This run uses the IHP SG13G2 PDK with a modified .lib file. The gates' delay, capacitance and power values were changed, so the results differ from those of the original IHP SG13G2. The other PDK files (.lef, .gds, wire RC) are unchanged.

### config.mk
export PLATFORM = ihp-sg13g2
export DESIGN_NAME = pdn_rail_sequencer
export DESIGN_NICKNAME = d
export VERILOG_FILES = /design/src/rtl/pdn_rail_sequencer.sv
export SDC_FILE = /design/constraint.sdc
export NUM_CORES = 1
export LEC_CHECK = 0
export ABC_CLOCK_PERIOD_IN_PS = 1500
export BUFFER_PORTS_ARGS = -buffer_cell sg13g2_buf_2
export CORE_UTILIZATION = 50
export CTS_BUF_LIST = sg13g2_buf_8
export DETAILED_ROUTE_END_ITERATION = 6
export LIB_FILES = /design/modified/sg13g2_stdcell_typ_1p20V_25C.lib
export MAX_ROUTING_LAYER = Metal4
export PLACE_DENSITY = 0.72
export SLEW_MARGIN = 20
export SYNTH_ARGS = -nofsm -noshare
export SYNTH_HDL_FRONTEND = slang
export SYNTH_SLANG_ARGS = --single-unit
export TNS_END_PERCENT = 50
### constraint.sdc
create_clock -name clk -period 1.5 [get_ports clk]
set_input_delay 0.15 -clock clk [delete_from_list [all_inputs] [get_ports clk]]
set_output_delay 0.15 -clock clk [all_outputs]
set_load 0.02 [all_outputs]
### src/rtl/pdn_rail_sequencer.sv
// Staggered power-switch sequencer for one block on the five-rail supply network.
// Optional build macro PDN_SEQ_TIMEOUT_EN adds a pg-wait timeout that faults the stuck rail.
module pdn_rail_sequencer #(
    parameter int unsigned NUM_RAILS      = 5,
    parameter int unsigned SETTLE_CYCLES  = 16,
    parameter int unsigned TIMEOUT_CYCLES = 255,
    parameter int unsigned CNT_W          = 8
) (
    input  logic                 clk,
    input  logic                 rst_n,
    input  logic                 pwr_req,
    input  logic [NUM_RAILS-1:0] rail_pg,
    output logic [NUM_RAILS-1:0] rail_en,
    output logic                 pwr_ack,
    output logic                 busy,
    output logic                 fault,
    output logic [2:0]           fault_rail
);

    typedef enum logic [2:0] {
        StOff,
        StRampUp,
        StOn,
        StRampDown,
        StFault
    } state_e;

    localparam logic [2:0]       LastIdx     = 3'(NUM_RAILS - 1);
    localparam logic [CNT_W-1:0] SettleLast  = CNT_W'(SETTLE_CYCLES - 1);
    localparam logic [CNT_W-1:0] TimeoutLast = CNT_W'(TIMEOUT_CYCLES - 1);
    localparam logic [CNT_W-1:0] CntMax      = '1;

`ifdef PDN_SEQ_TIMEOUT_EN
    localparam logic TimeoutEn = 1'b1;
`else
    localparam logic TimeoutEn = 1'b0;
`endif

    state_e               state_q, state_d;
    logic [2:0]           idx_q, idx_d;
    logic [CNT_W-1:0]     cnt_q, cnt_d;
    logic                 settling_q, settling_d;
    logic [NUM_RAILS-1:0] rail_en_q, rail_en_d;
    logic                 ack_q, ack_d;
    logic                 busy_q, busy_d;
    logic                 fault_q, fault_d;
    logic [2:0]           fault_rail_q, fault_rail_d;

    logic [NUM_RAILS-1:0] cur_bit;
    logic [NUM_RAILS-1:0] chk_mask;
    logic [NUM_RAILS-1:0] chk_low;
    logic                 pg_cur;
    logic [CNT_W-1:0]     settle_cnt;
    logic                 timeout_hit;
    logic                 go_fault;
    logic [2:0]           fault_idx;

    function automatic logic [2:0] lowest_set(input logic [NUM_RAILS-1:0] m);
        logic [2:0] r;
        r = '0;
        for (int i = int'(NUM_RAILS) - 1; i >= 0; i--) begin
            if (m[i]) begin
                r = 3'(i);
            end
        end
        return r;
    endfunction

    // Rails below idx are settled and enabled; idx itself is watched only once it has settled once.
    always_comb begin
        cur_bit     = NUM_RAILS'(1) << idx_q;
        chk_mask    = (rail_en_q & ~cur_bit) | (settling_q ? cur_bit : '0);
        chk_low     = chk_mask & ~rail_pg;
        pg_cur      = |(rail_pg & cur_bit);
        settle_cnt  = settling_q ? cnt_q : '0;
        timeout_hit = TimeoutEn && !settling_q && !pg_cur && (cnt_q == TimeoutLast);
    end

    always_comb begin
        state_d      = state_q;
        idx_d        = idx_q;
        cnt_d        = cnt_q;
        settling_d   = settling_q;
        rail_en_d    = rail_en_q;
        ack_d        = ack_q;
        busy_d       = busy_q;
        fault_d      = fault_q;
        fault_rail_d = fault_rail_q;
        go_fault     = 1'b0;
        fault_idx    = '0;

        unique case (state_q)
            StOff: begin
                if (pwr_req) begin
                    state_d    = StRampUp;
                    idx_d      = '0;
                    cnt_d      = '0;
                    settling_d = 1'b0;
                    rail_en_d  = NUM_RAILS'(1);
                    busy_d     = 1'b1;
                end
            end

            StRampUp: begin
                if (|chk_low) begin
                    go_fault  = 1'b1;
                    fault_idx = lowest_set(chk_low);
                end else if (timeout_hit) begin
                    go_fault  = 1'b1;
                    fault_idx = idx_q;
                end else if (!pwr_req) begin
                    // Rails 0..idx are on, so idx is the highest enabled rail.
                    state_d    = StRampDown;
                    rail_en_d  = rail_en_q & ~cur_bit;
                    cnt_d      = '0;
                    settling_d = 1'b0;
                end else if (pg_cur) begin
                    if (settle_cnt == SettleLast) begin
                        cnt_d      = '0;
                        settling_d = 1'b0;
                        if (idx_q == LastIdx) begin
                            state_d = StOn;
                            ack_d   = 1'b1;
                            busy_d  = 1'b0;
                        end else begin
                            idx_d     = idx_q + 3'd1;
                            rail_en_d = rail_en_q | (cur_bit << 1);
                        end
                    end else begin
                        cnt_d      = settle_cnt + 1'b1;
                        settling_d = 1'b1;
                    end
                end else if (cnt_q != CntMax) begin
                    cnt_d = cnt_q + 1'b1;
                end
            end

            StOn: begin
                if (!(&rail_pg)) begin
                    go_fault  = 1'b1;
                    fault_idx = lowest_set(~rail_pg);
                end else if (!pwr_req) begin
                    state_d   = StRampDown;
                    rail_en_d = rail_en_q & ~cur_bit;
                    ack_d     = 1'b0;
                    busy_d    = 1'b1;
                    cnt_d     = '0;
                end
            end

            StRampDown: begin
                // idx names the rail most recently disabled; pg is not consulted here.
                if (cnt_q >= SettleLast) begin
                    cnt_d = '0;
                    if (idx_q == '0) begin
                        state_d = StOff;
                        busy_d  = 1'b0;
                    end else begin
                        idx_d     = idx_q - 3'd1;
                        rail_en_d = rail_en_q & ~(cur_bit >> 1);
                    end
                end else begin
                    cnt_d = cnt_q + 1'b1;
                end
            end

            StFault: begin
                if (!pwr_req) begin
                    state_d      = StOff;
                    fault_d      = 1'b0;
                    fault_rail_d = '0;
                    idx_d        = '0;
                    cnt_d        = '0;
                end
            end

            default: begin
                state_d = StOff;
            end
        endcase

        if (go_fault) begin
            state_d      = StFault;
            rail_en_d    = '0;
            ack_d        = 1'b0;
            busy_d       = 1'b0;
            fault_d      = 1'b1;
            fault_rail_d = fault_idx;
            cnt_d        = '0;
            settling_d   = 1'b0;
        end
    end

    always_ff @(posedge clk or negedge rst_n) begin
        if (!rst_n) begin
            state_q      <= StOff;
            idx_q        <= '0;
            cnt_q        <= '0;
            settling_q   <= 1'b0;
            rail_en_q    <= '0;
            ack_q        <= 1'b0;
            busy_q       <= 1'b0;
            fault_q      <= 1'b0;
            fault_rail_q <= '0;
        end else begin
            state_q      <= state_d;
            idx_q        <= idx_d;
            cnt_q        <= cnt_d;
            settling_q   <= settling_d;
            rail_en_q    <= rail_en_d;
            ack_q        <= ack_d;
            busy_q       <= busy_d;
            fault_q      <= fault_d;
            fault_rail_q <= fault_rail_d;
        end
    end

    assign rail_en    = rail_en_q;
    assign pwr_ack    = ack_q;
    assign busy       = busy_q;
    assign fault      = fault_q;
    assign fault_rail = fault_rail_q;

endmodule

### ihp-sg13g2_excerpts/config.mk
# Excerpt of ihp-sg13g2/config.mk
# The design's config.mk overrides what is set with ?=.
export DONT_USE_CELLS += \
sg13g2_lgcp_1 \
sg13g2_sighold \
sg13g2_slgcp_1 \
sg13g2_dfrbp_2
export IO_PLACER_V ?= Metal2
export IO_PLACER_H ?= Metal3
export CORE_MARGIN ?= 17.5
export PLACE_DENSITY ?= 0.65
export MIN_ROUTING_LAYER    ?= Metal2
export MAX_ROUTING_LAYER    ?= Metal5
### ihp-sg13g2_excerpts/tech.lef
# Excerpt of ihp-sg13g2/lef/sg13g2_tech.lef
LAYER Metal1
  TYPE ROUTING ;
  DIRECTION HORIZONTAL ;
  PITCH 0.42 ;
  WIDTH 0.16 ;
END Metal1
LAYER Metal2
  TYPE ROUTING ;
  DIRECTION VERTICAL ;
  PITCH 0.48 ;
  WIDTH 0.20 ;
END Metal2
LAYER Metal3
  TYPE ROUTING ;
  DIRECTION HORIZONTAL ;
  PITCH 0.42 ;
  WIDTH 0.20 ;
END Metal3
LAYER Metal4
  TYPE ROUTING ;
  DIRECTION VERTICAL ;
  PITCH 0.48 ;
  WIDTH 0.20 ;
END Metal4
LAYER Metal5
  TYPE ROUTING ;
  DIRECTION HORIZONTAL ;
  PITCH 0.42 ;
  WIDTH 0.20 ;
END Metal5
# Excerpt of ihp-sg13g2/lef/sg13g2_stdcell.lef
SITE CoreSite
  CLASS CORE ;
  SIZE 0.48 BY 3.78 ;
END CoreSite
### ihp-sg13g2_excerpts/setRC.tcl
# Excerpt of ihp-sg13g2/setRC.tcl
# Resistance in kohm and capacitance in pF, per um of wire. Final timing uses extracted values instead.
set_layer_rc -layer Metal2 -resistance 2.53519E-03 -capacitance 1.69121E-04
set_layer_rc -layer Metal3 -resistance 1.54329E-03 -capacitance 1.82832E-04
set_layer_rc -layer Metal4 -resistance 6.31424E-04 -capacitance 1.66454E-04
set_layer_rc -layer Metal5 -resistance 6.84051E-04 -capacitance 8.57431E-05
set_wire_rc -signal -resistance 2.07259E-03 -capacitance 1.73072E-04
set_wire_rc -clock -resistance 2.48603E-03 -capacitance 1.44812E-04
### ihp-sg13g2_excerpts/modified/cells.lib
/* modified .lib (not the original values) */
/* An excerpt, not the whole library; the values are the modified ones that the flow read. Cells:
   for some kinds of gate, the type with the most total area after synthesis of the first run. Some
   cells of the worst setup path after synthesis of the first run are included. Some of that path's
   arcs have their delay table, with only the index points near the path's slews and loads. Of an
   arc's conditions, only those that set its delay on the path are kept. Further tables are
   examples, with their first few index points only. Other cells, attributes and tables are omitted.
   */
/* /design/modified/sg13g2_stdcell_typ_1p20V_25C.lib (modified) */
library (sg13g2_stdcell_typ_1p20V_25C) {
  delay_model : table_lookup;
  capacitive_load_unit (1,pf);
  leakage_power_unit : "1pW";
  time_unit : "1ns";
  voltage_unit : "1V";
  input_threshold_pct_fall : 50;
  input_threshold_pct_rise : 50;
  nom_voltage : 1.2;
  output_threshold_pct_fall : 50;
  output_threshold_pct_rise : 50;
  slew_lower_threshold_pct_fall : 20;
  slew_lower_threshold_pct_rise : 20;
  slew_upper_threshold_pct_fall : 80;
  slew_upper_threshold_pct_rise : 80;
  power_lut_template (POWER_7x7ds1) {
    variable_1 : input_transition_time;
    variable_2 : total_output_net_capacitance;
  }
  lu_table_template (TIMING_DELAY_7x7ds1) {
    variable_1 : input_net_transition;
    variable_2 : total_output_net_capacitance;
  }
  power_lut_template (passive_POWER_7x1ds1) {
    variable_1 : input_transition_time;
  }
  cell (sg13g2_a21oi_1) {
    area : 9.072;
    cell_leakage_power : 183.163;
    pin (Y) {
      direction : "output";
      function : "!((A1*A2)+B1)";
      timing () {
        related_pin : "A1";
        timing_sense : negative_unate;
        timing_type : combinational;
        cell_rise (TIMING_DELAY_7x7ds1) {
          index_1 ("0.0186, 0.0966");
          index_2 ("0.001, 0.0234");
          values ( \
            "0.0408119, 0.155472", \
            "0.0632036, 0.183711" \
          );
        }
      }
    }
    pin (A1) {
      direction : "input";
      capacitance : 0.00259197;
    }
    pin (A2) {
      direction : "input";
      capacitance : 0.00262256;
    }
    pin (B1) {
      direction : "input";
      capacitance : 0.00247533;
    }
  }
  cell (sg13g2_and2_1) {
    area : 9.072;
    cell_leakage_power : 207.791;
    pin (X) {
      direction : "output";
      function : "(A*B)";
      timing () {
        related_pin : "A";
        timing_sense : positive_unate;
        timing_type : combinational;
        cell_rise (TIMING_DELAY_7x7ds1) {
          index_1 ("0.0186, 0.0966");
          index_2 ("0.001, 0.0234, 0.039");
          values ( \
            "0.0775681, 0.158046, 0.209178", \
            "0.11523, 0.196847, 0.24789" \
          );
        }
      }
    }
    pin (A) {
      direction : "input";
      capacitance : 0.00221203;
    }
    pin (B) {
      direction : "input";
      capacitance : 0.00220642;
    }
  }
  cell (sg13g2_buf_1) {
    area : 7.2576;
    cell_leakage_power : 135.69;
    pin (X) {
      direction : "output";
      function : "A";
    }
    pin (A) {
      direction : "input";
      capacitance : 0.00183335;
    }
  }
  cell (sg13g2_buf_4) {
    area : 14.5152;
    pin (X) {
      direction : "output";
      function : "A";
      timing () {
        related_pin : "A";
        timing_sense : positive_unate;
        timing_type : combinational;
        cell_fall (TIMING_DELAY_7x7ds1) {
          index_1 ("0.0186, 0.0966");
          index_2 ("0.001, 0.0936");
          values ( \
            "0.0493312, 0.10005", \
            "0.0788776, 0.130393" \
          );
        }
      }
    }
    pin (A) {
      direction : "input";
      capacitance : 0.00299874;
    }
  }
  cell (sg13g2_dfrbpq_1) {
    area : 48.9888;
    cell_leakage_power : 602.409;
    pin (Q) {
      direction : "output";
      function : "IQ";
      timing () {
        related_pin : "CLK";
        timing_sense : non_unate;
        timing_type : rising_edge;
        cell_fall (TIMING_DELAY_7x7ds1) {
          index_1 ("0.0186, 0.0966, 0.174");
          index_2 ("0.001, 0.0234, 0.039");
          values ( \
            "0.149656, 0.202844, 0.236419", \
            "0.186137, 0.239447, 0.273155", \
            "0.210662, 0.263944, 0.297614" \
          );
        }
      }
    }
    pin (CLK) {
      direction : "input";
      capacitance : 0.00202187;
      internal_power () {
        rise_power (passive_POWER_7x1ds1) {
          index_1 ("0.0186, 0.0966");
          values ( \
            "0.0144713, 0.0139653" \
          );
        }
      }
    }
    pin (D) {
      direction : "input";
      capacitance : 0.00103632;
    }
    pin (RESET_B) {
      direction : "input";
      capacitance : 0.00371326;
    }
    ff (IQ,IQN) {
      clear : "RESET_B'";
      clocked_on : "CLK";
      next_state : "D";
    }
  }
  cell (sg13g2_inv_1) {
    area : 5.4432;
    cell_leakage_power : 71.8236;
    pin (Y) {
      direction : "output";
      function : "!(A)";
      timing () {
        related_pin : "A";
        timing_sense : negative_unate;
        timing_type : combinational;
        cell_rise (TIMING_DELAY_7x7ds1) {
          index_1 ("0.0186, 0.0966");
          index_2 ("0.001, 0.0234, 0.039");
          values ( \
            "0.0207703, 0.0857459, 0.129418", \
            "0.0402317, 0.128653, 0.174065" \
          );
        }
      }
    }
    pin (A) {
      direction : "input";
      capacitance : 0.00255203;
    }
  }
  cell (sg13g2_mux2_1) {
    area : 18.144;
    cell_leakage_power : 354.728;
    pin (X) {
      direction : "output";
      function : "(!S*A0)+(S*A1)";
      timing () {
        related_pin : "S";
        timing_sense : negative_unate;
        timing_type : combinational;
        when : "(A0 * !A1)";
        cell_fall (TIMING_DELAY_7x7ds1) {
          index_1 ("0.0966, 0.174");
          index_2 ("0.001, 0.0234");
          values ( \
            "0.189191, 0.261797", \
            "0.212593, 0.285068" \
          );
        }
      }
    }
    pin (A0) {
      direction : "input";
      capacitance : 0.00236347;
    }
    pin (A1) {
      direction : "input";
      capacitance : 0.00245192;
    }
    pin (S) {
      direction : "input";
      capacitance : 0.00429276;
    }
  }
  cell (sg13g2_nand2_1) {
    area : 7.2576;
    cell_leakage_power : 86.9328;
    pin (Y) {
      direction : "output";
      function : "!(A*B)";
      timing () {
        related_pin : "A";
        timing_sense : negative_unate;
        timing_type : combinational;
        cell_rise (TIMING_DELAY_7x7ds1) {
          index_1 ("0.0186, 0.0966, 0.174");
          index_2 ("0.001, 0.0234");
          values ( \
            "0.0243083, 0.0929405", \
            "0.046765, 0.138579", \
            "0.0579719, 0.17474" \
          );
        }
      }
      internal_power () {
        related_pin : "B";
        rise_power (POWER_7x7ds1) {
          index_1 ("0.0186, 0.0966, 0.174");
          index_2 ("0.001, 0.0234, 0.039");
          values ( \
            "0.0017647, 0.00189817, 0.00187584", \
            "0.00162669, 0.00177502, 0.00177972", \
            "0.00173194, 0.00171923, 0.0017528" \
          );
        }
      }
    }
    pin (A) {
      direction : "input";
      capacitance : 0.00242418;
    }
    pin (B) {
      direction : "input";
      capacitance : 0.00250162;
    }
  }
  cell (sg13g2_nor2_1) {
    area : 7.2576;
    cell_leakage_power : 109.459;
    pin (Y) {
      direction : "output";
      function : "!(A+B)";
    }
    pin (A) {
      direction : "input";
      capacitance : 0.00215888;
    }
    pin (B) {
      direction : "input";
      capacitance : 0.00207253;
    }
  }
  cell (sg13g2_nor3_2) {
    area : 16.3296;
    pin (Y) {
      direction : "output";
      function : "!(A+B+C)";
      timing () {
        related_pin : "A";
        timing_sense : negative_unate;
        timing_type : combinational;
        cell_rise (TIMING_DELAY_7x7ds1) {
          index_1 ("0.0186, 0.0966");
          index_2 ("0.001, 0.0468, 0.078");
          values ( \
            "0.0628384, 0.247062, 0.370646", \
            "0.0854014, 0.271684, 0.395716" \
          );
        }
      }
    }
    pin (A) {
      direction : "input";
      capacitance : 0.00408938;
    }
    pin (B) {
      direction : "input";
      capacitance : 0.00408378;
    }
    pin (C) {
      direction : "input";
      capacitance : 0.00395601;
    }
  }
  cell (sg13g2_o21ai_1) {
    area : 9.072;
    cell_leakage_power : 178.562;
    pin (Y) {
      direction : "output";
      function : "!((A1+A2)*B1)";
      timing () {
        related_pin : "A1";
        timing_sense : negative_unate;
        timing_type : combinational;
        cell_rise (TIMING_DELAY_7x7ds1) {
          index_1 ("0.0186, 0.0966, 0.174");
          index_2 ("0.001, 0.0234");
          values ( \
            "0.0588205, 0.196792", \
            "0.0839065, 0.225308", \
            "0.100218, 0.249713" \
          );
        }
      }
      internal_power () {
        related_pin : "B1";
        rise_power (POWER_7x7ds1) {
          index_1 ("0.0186, 0.0966");
          index_2 ("0.001, 0.0234");
          values ( \
            "0.00126008, 0.0016422", \
            "0.00114597, 0.00146658" \
          );
        }
      }
    }
    pin (A1) {
      direction : "input";
      capacitance : 0.0023938;
    }
    pin (A2) {
      direction : "input";
      capacitance : 0.00237183;
    }
    pin (B1) {
      direction : "input";
      capacitance : 0.00227884;
    }
  }
  cell (sg13g2_or2_1) {
    area : 9.072;
    cell_leakage_power : 150.512;
    pin (X) {
      direction : "output";
      function : "(A+B)";
    }
    pin (A) {
      direction : "input";
      capacitance : 0.00162938;
    }
    pin (B) {
      direction : "input";
      capacitance : 0.0015161;
    }
  }
  cell (sg13g2_or4_1) {
    area : 14.5152;
    pin (X) {
      direction : "output";
      function : "(A+B+C+D)";
      timing () {
        related_pin : "B";
        timing_sense : positive_unate;
        timing_type : combinational;
        cell_fall (TIMING_DELAY_7x7ds1) {
          index_1 ("0.0186, 0.0966");
          index_2 ("0.001, 0.0234");
          values ( \
            "0.248415, 0.367513", \
            "0.284756, 0.404069" \
          );
        }
      }
    }
    pin (A) {
      direction : "input";
      capacitance : 0.00170798;
    }
    pin (B) {
      direction : "input";
      capacitance : 0.00164812;
    }
    pin (C) {
      direction : "input";
      capacitance : 0.0016265;
    }
    pin (D) {
      direction : "input";
      capacitance : 0.00157231;
    }
  }
  cell (sg13g2_xor2_1) {
    area : 14.5152;
    cell_leakage_power : 245.807;
    pin (X) {
      direction : "output";
      function : "(A^B)";
      timing () {
        related_pin : "A";
        timing_sense : non_unate;
        timing_type : combinational;
        cell_rise (TIMING_DELAY_7x7ds1) {
          index_1 ("0.0186, 0.0966, 0.174");
          index_2 ("0.001, 0.0234");
          values ( \
            "0.0569644, 0.184947", \
            "0.0847194, 0.217054", \
            "0.101704, 0.244081" \
          );
        }
      }
    }
    pin (A) {
      direction : "input";
      capacitance : 0.0053431;
    }
    pin (B) {
      direction : "input";
      capacitance : 0.00477612;
    }
  }
}
Results with the modified .lib:
## After elaboration in Yosys (flattened, before gate mapping)

Cells that the tools add are included.

- Add/subtract/negate cells: 4
- Order comparisons: 1
- Equal/unequal tests: 34
- Shift-type cells: 1
- Muxes and demuxes: 95
- Bitwise gates (word level): 9
- Reductions and logical operators: 19

Operator list:

| cell | number |
|---|---|
| $mux 3 | 34 |
| $mux 8 | 11 |
| $mux 5 | 12 |
| $pmux 8 s5 | 1 |
| $ne 3x3->1 const B | 12 |
| $reduce_and 10->1 | 3 |
| $mux 1 | 29 |
| $and 5x5->5 | 4 |
| $pmux 5 s4 | 1 |
| $ne 2x2->1 const B | 9 |
| $add 8x1->8 const B | 2 |
| $ne 4x4->1 const B | 4 |
| $pmux 3 s5 | 1 |
| $pmux 3 s4 | 1 |
| $reduce_and 11->1 | 1 |
| $not 5->5 | 2 |
| $or 5x5->5 | 2 |
| $reduce_and 5->1 | 2 |
| $reduce_or 5->1 | 2 |
| $eq 8x4->1 const B | 1 |
| $ge 8x4->1 const B | 1 |
| $ne 8x8->1 const B | 1 |
| $reduce_and 8->1 | 1 |
| $eq 3x2->1 const B | 2 |
| other kinds (19) | 24 |

- Bits in registers: 26
- Bits of input ports: 8
- Output and inout port bits: 11
- Word-level logic and storage cells: 172

## Depth between registers and ports, before layout

Gate-level depths: netlist of the first run.

- Depth after elaboration: 13
- Depth in mapped cells: 10
- Depth with buffers taken out: 7

## Least setup slack after synthesis of the first run

OpenSTA, ideal clock, no wires.

- Path kind: reg2reg
- Start point: reg idx_q[0]
- End point: reg cnt_q[6]
- Setup time: 0.121 ns
- Arrival: 1.361 ns
- Required time: 1.379 ns
- Setup slack: 0.018 ns
- Cell stages (with the launch flop): 10
- Path buffers: 2
- Clock period less this slack: 1.482 ns
- Cell sequence: dfrbpq_1 nor3_2 mux2_1 or3_1 or4_1 buf_4 o21ai_1 buf_4 o21ai_1 o21ai_1

- Longest elaborated chain between the ends: 10
- Elaborated cells on any way between the ends: 22
- Those cells by class: eq/ne: 4; shift: 1; mux: 8; bitwise: 5; reduce/logical: 4

Ends and longest elaborated chain:

| item | line | source |
|---|---|---|
| start, declared | 40 | `logic [2:0] idx_q, idx_d;` |
| start signal, assigned | 207 | `idx_q <= idx_d;` |
| $shl 1x3->5 (*) | 71 | `cur_bit = NUM_RAILS'(1) << idx_q;` |
| $not 5->5 | 72 | `chk_mask = (rail_en_q & ~cur_bit) \| (settling_q ? cur_bit : '0);` |
| $and 5x5->5 | 72 |  |
| $or 5x5->5 | 72 |  |
| $and 5x5->5 | 73 | `chk_low = chk_mask & ~rail_pg;` |
| $reduce_or 5->1 | 105 | `if (\|chk_low) begin` |
| $mux 1 | 105 |  |
| $pmux 1 s2 | 92 | `unique case (state_q)` |
| $ne 5x5->1 (no line) (tied with other cells) | n/a |  |
| $reduce_and 5->1 (no line) | n/a |  |
| end signal, assigned | 208 | `cnt_q <= cnt_d;` |
| end, declared | 41 | `logic [CNT_W-1:0] cnt_q, cnt_d;` |

Every way passes the cells marked *; elsewhere a longest branch is shown, timed or not. The select of a mux whose other input is x is not followed.
A chain may end at the register's enable or synchronous reset.

## Final worst setup path of the first run

- Start point: reg idx_q[1]
- End point: reg state_q[1]

- Longest elaborated chain between the ends: 10
- Elaborated cells on any way between the ends: 25
- Those cells by class: eq/ne: 11; shift: 1; mux: 4; bitwise: 5; reduce/logical: 4

Ends and longest elaborated chain:

| item | line | source |
|---|---|---|
| $shl 1x3->5 | 71 |  |
| $not 5->5 | 72 |  |
| $and 5x5->5 | 72 |  |
| $or 5x5->5 | 72 |  |
| $and 5x5->5 | 73 |  |
| $reduce_or 5->1 | 105 |  |
| $mux 1 | 105 |  |
| $pmux 1 s2 | 92 |  |
| $ne 4x4->1 (no line) / $ne 3x3->1 (equally long branches) | n/a |  |
| $reduce_and 10->1 (no line) | n/a |  |
| end signal, assigned | 196 | `state_q <= StOff;` |
| end signal, assigned | 206 | `state_q <= state_d;` |
| end, declared | 39 | `state_e state_q, state_d;` |

Several ways; a longest one is shown, not always the timed one.

## Cells and area after synthesis of the first run, for the excerpt's cell types

Cells by type:

| cell | number | area of all instances (µm²) |
|---|---|---|
| dfrbpq_1 | 26 | 1273.7 |
| o21ai_1 | 34 | 308.4 |
| nand2_1 | 34 | 246.8 |
| nor2_1 | 24 | 174.2 |
| a21oi_1 | 19 | 172.4 |
| mux2_1 | 5 | 90.7 |
| inv_1 | 15 | 81.6 |
| or2_1 | 8 | 72.6 |
| or4_1 | 5 | 72.6 |
| buf_1 | 8 | 58.1 |
| and2_1 | 6 | 54.4 |
| nor3_2 | 3 | 49.0 |
| buf_4 | 2 | 29.0 |
| xor2_1 | 2 | 29.0 |
| other types (21) | 98 | 1072.1 |
| total | 289 | 3784.6 |

## Cell delays on the worst setup path before layout of the first run

OpenSTA, ideal clock, no wires.

- Path kind: reg2reg
- Launch clock arrival: 0.0000 ns

Arcs:

| cell | pins | transitions | slew at the input (ns) | fanout | output load (pF) | cell delay (ns) |
|---|---|---|---|---|---|---|
| dfrbpq_1 | CLK -> Q | rise -> fall | 0.0000 | 6 | 0.0145 | 0.1730 |
| nor3_2 | A -> Y | fall -> rise | 0.0516 | 6 | 0.0163 | 0.1341 |
| mux2_1 | S -> X | rise -> fall | 0.1256 | 3 | 0.0059 | 0.2138 |
| or3_1 | A -> X | fall -> fall | 0.0477 | 4 | 0.0100 | 0.2373 |
| or4_1 | B -> X | fall -> fall | 0.0758 | 1 | 0.0029 | 0.2850 |
| buf_4 | A -> X | fall -> fall | 0.0576 | 8 | 0.0205 | 0.0749 |
| o21ai_1 | A1 -> Y | fall -> rise | 0.0251 | 1 | 0.0031 | 0.0740 |
| buf_4 | A -> X | rise -> rise | 0.0665 | 8 | 0.0247 | 0.0917 |
| o21ai_1 | A1 -> Y | rise -> fall | 0.0342 | 1 | 0.0022 | 0.0501 |
| o21ai_1 | B1 -> Y | fall -> rise | 0.0310 | 1 | 0.0010 | 0.0265 |

- Arrival: 1.3605 ns
- Required time: 1.3785 ns
- Setup slack: 0.0180 ns

Results with the modified .lib:
==> flow_summary.ini, run 1 <==
[final_layout]
final_nets = 359
final_common_cell = buf_1
area_delta_synth_final_pct = 15.8
final_cell_mix = buf_1, o21ai_1, nand2_1
drive_gt1_frac = 0.128
multi_input_area_sq_mm = 0.00233
nFillCells = 420
post-route-util = 0.610
regArea_sq_mm = 0.00128
instances_no_fill = 351
antennaDiodeCount = 0

[floorplan]
dieArea_sq_mm = 0.0149
pin_count = 19
rows = 22
taps = 0
initial_utilization = 0.527
die_y_um = 122
core_area_sq_mm = 0.00719
fp.dieW_um = 122

[sta]
max_freq_ghz = 0.672
worst_pin_slew_ns = 0.280
finalClockSkew_ns = 0.00366
min_period_ns = 1.49
finalSetupViolCount = 0
hold_slack_ns = 0.235
fin_crit_sh = 0.992
maxSlewHeadroom = 0.888
finalSetupTns_ns = 0
hold_viol = 0
drv_fanout = 0
drv_slew = 0
rsz0062_at_grt = true

[logic_synthesis]
ys.flop_type = dfrbpq_1
avgSynthCellArea_sq_um = 13.1
syn-cell-area_sq_mm = 0.00378
yosys_warnings = 1
yosysSeqAreaShare = 0.337
syn-num-nets = 297
post_synth_inst_count = 289
yosys_register_bits = 26
synth_cell_types = 35

[critical_path]
path_max_fanout = 8
arrival_ns = 1.48
cp-start-kind = register
path_class = register to register
worst_ep_required_time_ns = 1.49
crit_slowest_cell = or4_1
cpMostUsedCell = o21ai_1
end_kind = register
slowest_delay_ns = 0.34
path_cells = buf_8 -> nand3b_1 -> mux2_1 -> nand3_1 -> or4_1 -> buf_2 -> o21ai_1 -> o21ai_1 -> o21ai_1

[drt]
routed_via_density = 6.62
wire_per_inst_um = 24.0
wl_um = 8430
vias = 2322
drc_errors = 0
ant_nets = 0
dr.pass1.iters = 4
drt_iter0_markers = 233

[cts]
htree_levels = 2
clkSlewWorstSetupHoldPaths_ns = 0.02
cts_tree = done
clkLatencyLatePin_ns = 0.11
cts_hold_buf = 0
cts-root-buf = buf_8
cts.path.max_buffers = 2
clock_sinks = 26
cts_buffers = 5

[placement]
dp_hpwl_um = 6620
dp.cells = 335
numPortBuffers = 18
place.gp.congestion = 0.663

[grt]
grt-ovfl-total = 0
antenna_found_initial = 0
grt_start_max_net_pins = 9
grt_usage = 0.113
grt_pass1_vias = 2257
grt_pass1_wl_um = 13600

[pwr]
leakage_nw = 201
finalPower_mw = 3.64
ir_drop_mv = 9.86
power_density_mw_per_mm2 = 829

[min_path]
hp-class = input pin to register

[flow_run]
cap_viol_max_count = 0

[outcome]
outcome = finished, final reports clean
through the flow:
step	instance area (sq um)	setup slack, ns
3_3_place_gp	4120	0.0457
5_1_grt	4380	-0.0854
3_5_place_dp	4120	-0.0259
6_report	4380	0.0116
4_1_cts	4260	0.00762
2_1_floorplan	3780	0.0180
where the power goes:
part / total [mW] / switching [mW] / internal, mW
registers: 1.62 / 0.0617 / 1.56
clock network: 0.485 / 0.152 / 0.333
logic: 1.53 / 0.872 / 0.659
path summary, 6_finish.rpt:
| kind | from | end | slack, ns | cells after the start |
|---|---|---|---|---|
| setup / recovery | idx_q[1]$_DFFE_PN0P_ | state_q[1]$_DFFE_PN0P_ | 0.01 | 9 |
| hold / removal | pwr_req | state_q[2]$_DFFE_PN0P_ | 0.23 | 3 |
| setup reg to reg | idx_q[1]$_DFFE_PN0P_ | state_q[1]$_DFFE_PN0P_ | 0.01 | 9 |
| hold reg to reg | busy$_DFFE_PN0P_ | busy$_DFFE_PN0P_ | 0.27 | 2 |
| max in group asynchronous | rst_n | fault_rail[0]$_DFFE_PN0P_ | 0.95 | 3 |
| min in group asynchronous | rst_n | busy$_DFFE_PN0P_ | 0.25 | 1 |
timing repair:
item,in CTS,in global routing
resized for setup,1,13
endpoints found under the setup margin,11,20
pin swaps,4,17
setup buffers,2,7
logic make-up (layout without fill, tap and decap cells):
family,after synthesis,in the layout,synth area share
buf+inv,29,91,0.0580
compound gates,75,75,0.201
xor+xnor,3,3,0.0115
simple gates,151,151,0.369
flops,26,26,0.337
mux,5,5,0.0240
state kept, by name, summed over array words and instances, names as in the netlist:
signal / cells
cnt_q: 8
state_q: 3
rail_en: 5
busy: 1
idx_q: 3
pwr_ack: 1
settling_q: 1
fault: 1
fault_rail: 3
per-layer routing:
metal / global-route usage / routed length, um
Metal2: 0.193 / 3930
Metal3: 0.137 / 4070
Metal4: 0.000643 / 423
Metal5: - / 0
critical path: cells and delay by family (launching register included):
family                 cells  cell delay (ns)
and+or+nand+nor            3             0.58
DFF                        1             0.19
muxes                      1             0.19
buffers and inverters      2             0.15
AOI/OAI and AO/OA          3             0.25
layout make-up:
class,instances,share of cell area
Multi-Input combinational cell,234,0.532
Sequential cell,26,0.291
Timing Repair Buffer,69,0.129
Clock buffer,5,0.0269
Inverter,15,0.0186
Clock inverter,2,0.00248
synthesized netlist by cell type, drive strengths merged (5+ instances only):
| master | n | area, sq um |
|---|---|---|
| nand3 | 13 | 118 |
| a21o | 9 | 114 |
| nor2b | 7 | 63.5 |
| a221oi | 6 | 87.1 |
| o21ai | 34 | 308 |
| mux2 | 5 | 90.7 |
| nand2b | 14 | 127 |
| and2 | 6 | 54.4 |
| nand2 | 36 | 269 |
| a22oi | 6 | 65.1 |
| nand4 | 5 | 54.4 |
| nor3 | 13 | 140 |
| nand3b | 5 | 63.5 |
| a21oi | 20 | 187 |
| or4 | 5 | 72.6 |
| nor2 | 25 | 185 |
| dfrbpq | 26 | 1270 |
| or2 | 8 | 72.6 |
| inv | 15 | 81.6 |
| nor4 | 9 | 109 |
| buf | 14 | 138 |
Note: power is estimated with default switching activity, not from simulation.
==> run 2: changes to the inputs <==
- ABC_AREA: unset -> 1
- CORE_MARGIN: unset -> 18
- CORE_UTILIZATION: 50 -> 56
- PLACE_DENSITY: 0.72 -> 0.8
Results with the modified .lib:
==> run 2 against run 1 <==
Compared with the run above: power up 14%; die area down 10%; global-route usage down 0.74 points; largest cell class unchanged; highest routed layer unchanged; critical path depth up 4; synthesized area down 6.1%; via count down 7.7%; design area down 6.0%; routed wire length down 15%; cell count down 0.28%; first-iteration DRC count down 7.7%.
==> flow_summary.ini, run 2 <==
[outcome]
outcome = finished, final reports clean

[sta]
finalClockSkew_ns = 0.00135
max_freq_ghz = 0.708
hold_viol = 0
rsz0062_at_grt = true
drv_fanout = 0
maxSlewHeadroom = 0.910
finalSetupViolCount = 0
fin_crit_sh = 0.941
hold_slack_ns = 0.208
drv_slew = 0
worst_pin_slew_ns = 0.225
min_period_ns = 1.41

[critical_path]
reg2regPathDepth = 13
path_max_fanout = 7
rr_endpoint = rail_en[1]$_DFFE_PN0P_
end_kind = register
worst_ep_required_time_ns = 1.49
r2r_setup_slack_ns = 0.09
cp-start-kind = register
path_class = register to register
r2r-start = idx_q[1]$_DFFE_PN0P_
arrival_ns = 1.41

[final_layout]
post-route-util = 0.688
final_cell_mix = inv_1, nor2_1, nand2_1
final_nets = 358
antennaDiodeCount = 0
drive_gt1_frac = 0.217
instances_no_fill = 350
fin_area_sq_mm = 0.00412
area_delta_synth_final_pct = 15.9
final_common_cell = inv_1
regMostFlops = cnt_q
largest_reg_flops = 8
nFillCells = 317

[drt]
drt_iter0_markers = 215
dr.pass1.iters = 4
routed_via_density = 6.13
wl_um = 7190
wire_per_inst_um = 20.5
drc_errors = 0
vias = 2144
ant_nets = 0

[cts]
cts_hold_buf = 0
clock_sinks = 26
clkSlewWorstSetupHoldPaths_ns = 0.02
cts.path.max_buffers = 2
cts_tree = done
htree_levels = 2
clkLatencyLatePin_ns = 0.11
cts-root-buf = buf_8
cts_buffers = 5

[logic_synthesis]
synth_top_area_frac = 0.358
yosys.area.top_type = dfrbpq_1
yosysSeqAreaShare = 0.358
yosysMostFrequentCell = nor2_1
syn-cell-area_sq_mm = 0.00355
post_synth_inst_count = 293
yosys_register_bits = 26
syn-num-nets = 301
synth_common_cells = nor2_1, inv_1, nand2_1, dfrbpq_1, o21ai_1
yosys_warnings = 1
avgSynthCellArea_sq_um = 12.1
synth_area_leaders = dfrbpq_1, nor2_1, nand2_1
synth_cell_types = 27
ys.flop_type = dfrbpq_1

[placement]
dp_hpwl_um = 5880
place.gp.congestion = 0.661
dp.cells = 336
dpl-instance-area_sq_mm = 0.00390
numPortBuffers = 18

[grt]
grt_usage = 0.105
grt_start_max_net_pins = 9
grt_pass1_vias = 2035
grt_pass1_wl_um = 11700
grt-ovfl-total = 0
antenna_found_initial = 0

[floorplan]
rows = 20
fp.dieW_um = 116
initial_utilization = 0.594
die_y_um = 116
core_area_sq_mm = 0.00599
pin_count = 19
taps = 0
dieArea_sq_mm = 0.0134

[pwr]
ir_drop_mv = 14.7
leakage_nw = 147
finalPower_mw = 4.16
power_density_mw_per_mm2 = 1010

[min_path]
hp-class = input pin to async pin

[flow_run]
cap_viol_max_count = 0
==> run 2: cell types whose count changed in the layout (fill, tap and decap cells not counted), sizes merged, moves of 6 or more <==
cell    delta
a21o       -6
a21oi      +7
buf       -18
inv       +37
nand2      +8
nand2b    -13
nor2      +34
nor3       +6
o21ai      -8
or2        -8
==> run 2: final cells by class <==
type,count,area (sq um),share of cell area
clock inverters,2,10.9,0.00264
clock buffers,5,118,0.0286
flip-flops and latches,26,1280,0.311
multi-input cells,214,2000,0.486
inverters,52,298,0.0722
repair buffers,51,412,0.100
==> run 2: stage by stage <==
stage	TNS, ns	setup WS [ns]
floorplan	0	0.277
global placement	0	0.0926
detailed placement	0	0.0500
CTS	0	0.0405
global route	-0.0510	-0.0152
finish	0	0.0879
==> run 2: repair_timing <==
item,4_1_cts,5_1_grt
setup endpoints to repair,0,25
endpoints found under the hold margin,0,0
setup buffers,0,7
resized for setup,0,10
==> run 2: worst max path at each step <==
stage | from | endpoint | slack [ns] | cells past startpoint
global route | idx_q[0]$_DFFE_PN0P_ | state_q[1]$_DFFE_PN0P_ | -0.02 | 15
CTS | idx_q[1]$_DFFE_PN0P_ | cnt_q[3]$_DFFE_PN0P_ | 0.04 | 13
global placement | idx_q[0]$_DFFE_PN0P_ | busy$_DFFE_PN0P_ | 0.09 | 12
finish | idx_q[1]$_DFFE_PN0P_ | rail_en[1]$_DFFE_PN0P_ | 0.09 | 13
detailed placement | idx_q[1]$_DFFE_PN0P_ | cnt_q[3]$_DFFE_PN0P_ | 0.05 | 13
floorplan | idx_q[1]$_DFFE_PN0P_ | rail_en[3]$_DFFE_PN0P_ | 0.28 | 13
==> run 2: cells by family after synthesis <==
group	share of synthesized area
and+or+nand+nor	0.380
AOI/OAI and AO/OA	0.171
buffers and inverters	0.0858
DFF	0.358
xor gates and xnor gates	0.00408
==> run 2: worst max-delay path, cell delays in order (launching register included) <==
cell and delay, ns:
dfrbpq_2 0.21, nand2_2 0.09, nor3_1 0.10, nor2_1 0.06, nor2b_1 0.08, nor2_2 0.06, a21oi_2 0.10, nor4_2 0.06
buf_2 0.08, buf_1 0.06, a21oi_2 0.06, nand2_2 0.11, nor4_1 0.17, nor2_2 0.05
==> run 2: routing by layer <==
metal | vias to the layer above | GRT usage | wire length (um)
Metal1 | 1098 | - | -
Metal4 | 0 | 0 | 460
Metal2 | 948 | 0.193 | 3550
Metal3 | 98 | 0.118 | 3180
Metal5 | - | - | 0
==> run 2: where the power goes <==
group,switching (mW),internal (mW)
registers,0.116,1.73
logic,1.14,0.698
clock network,0.142,0.333
total,1.40,2.76
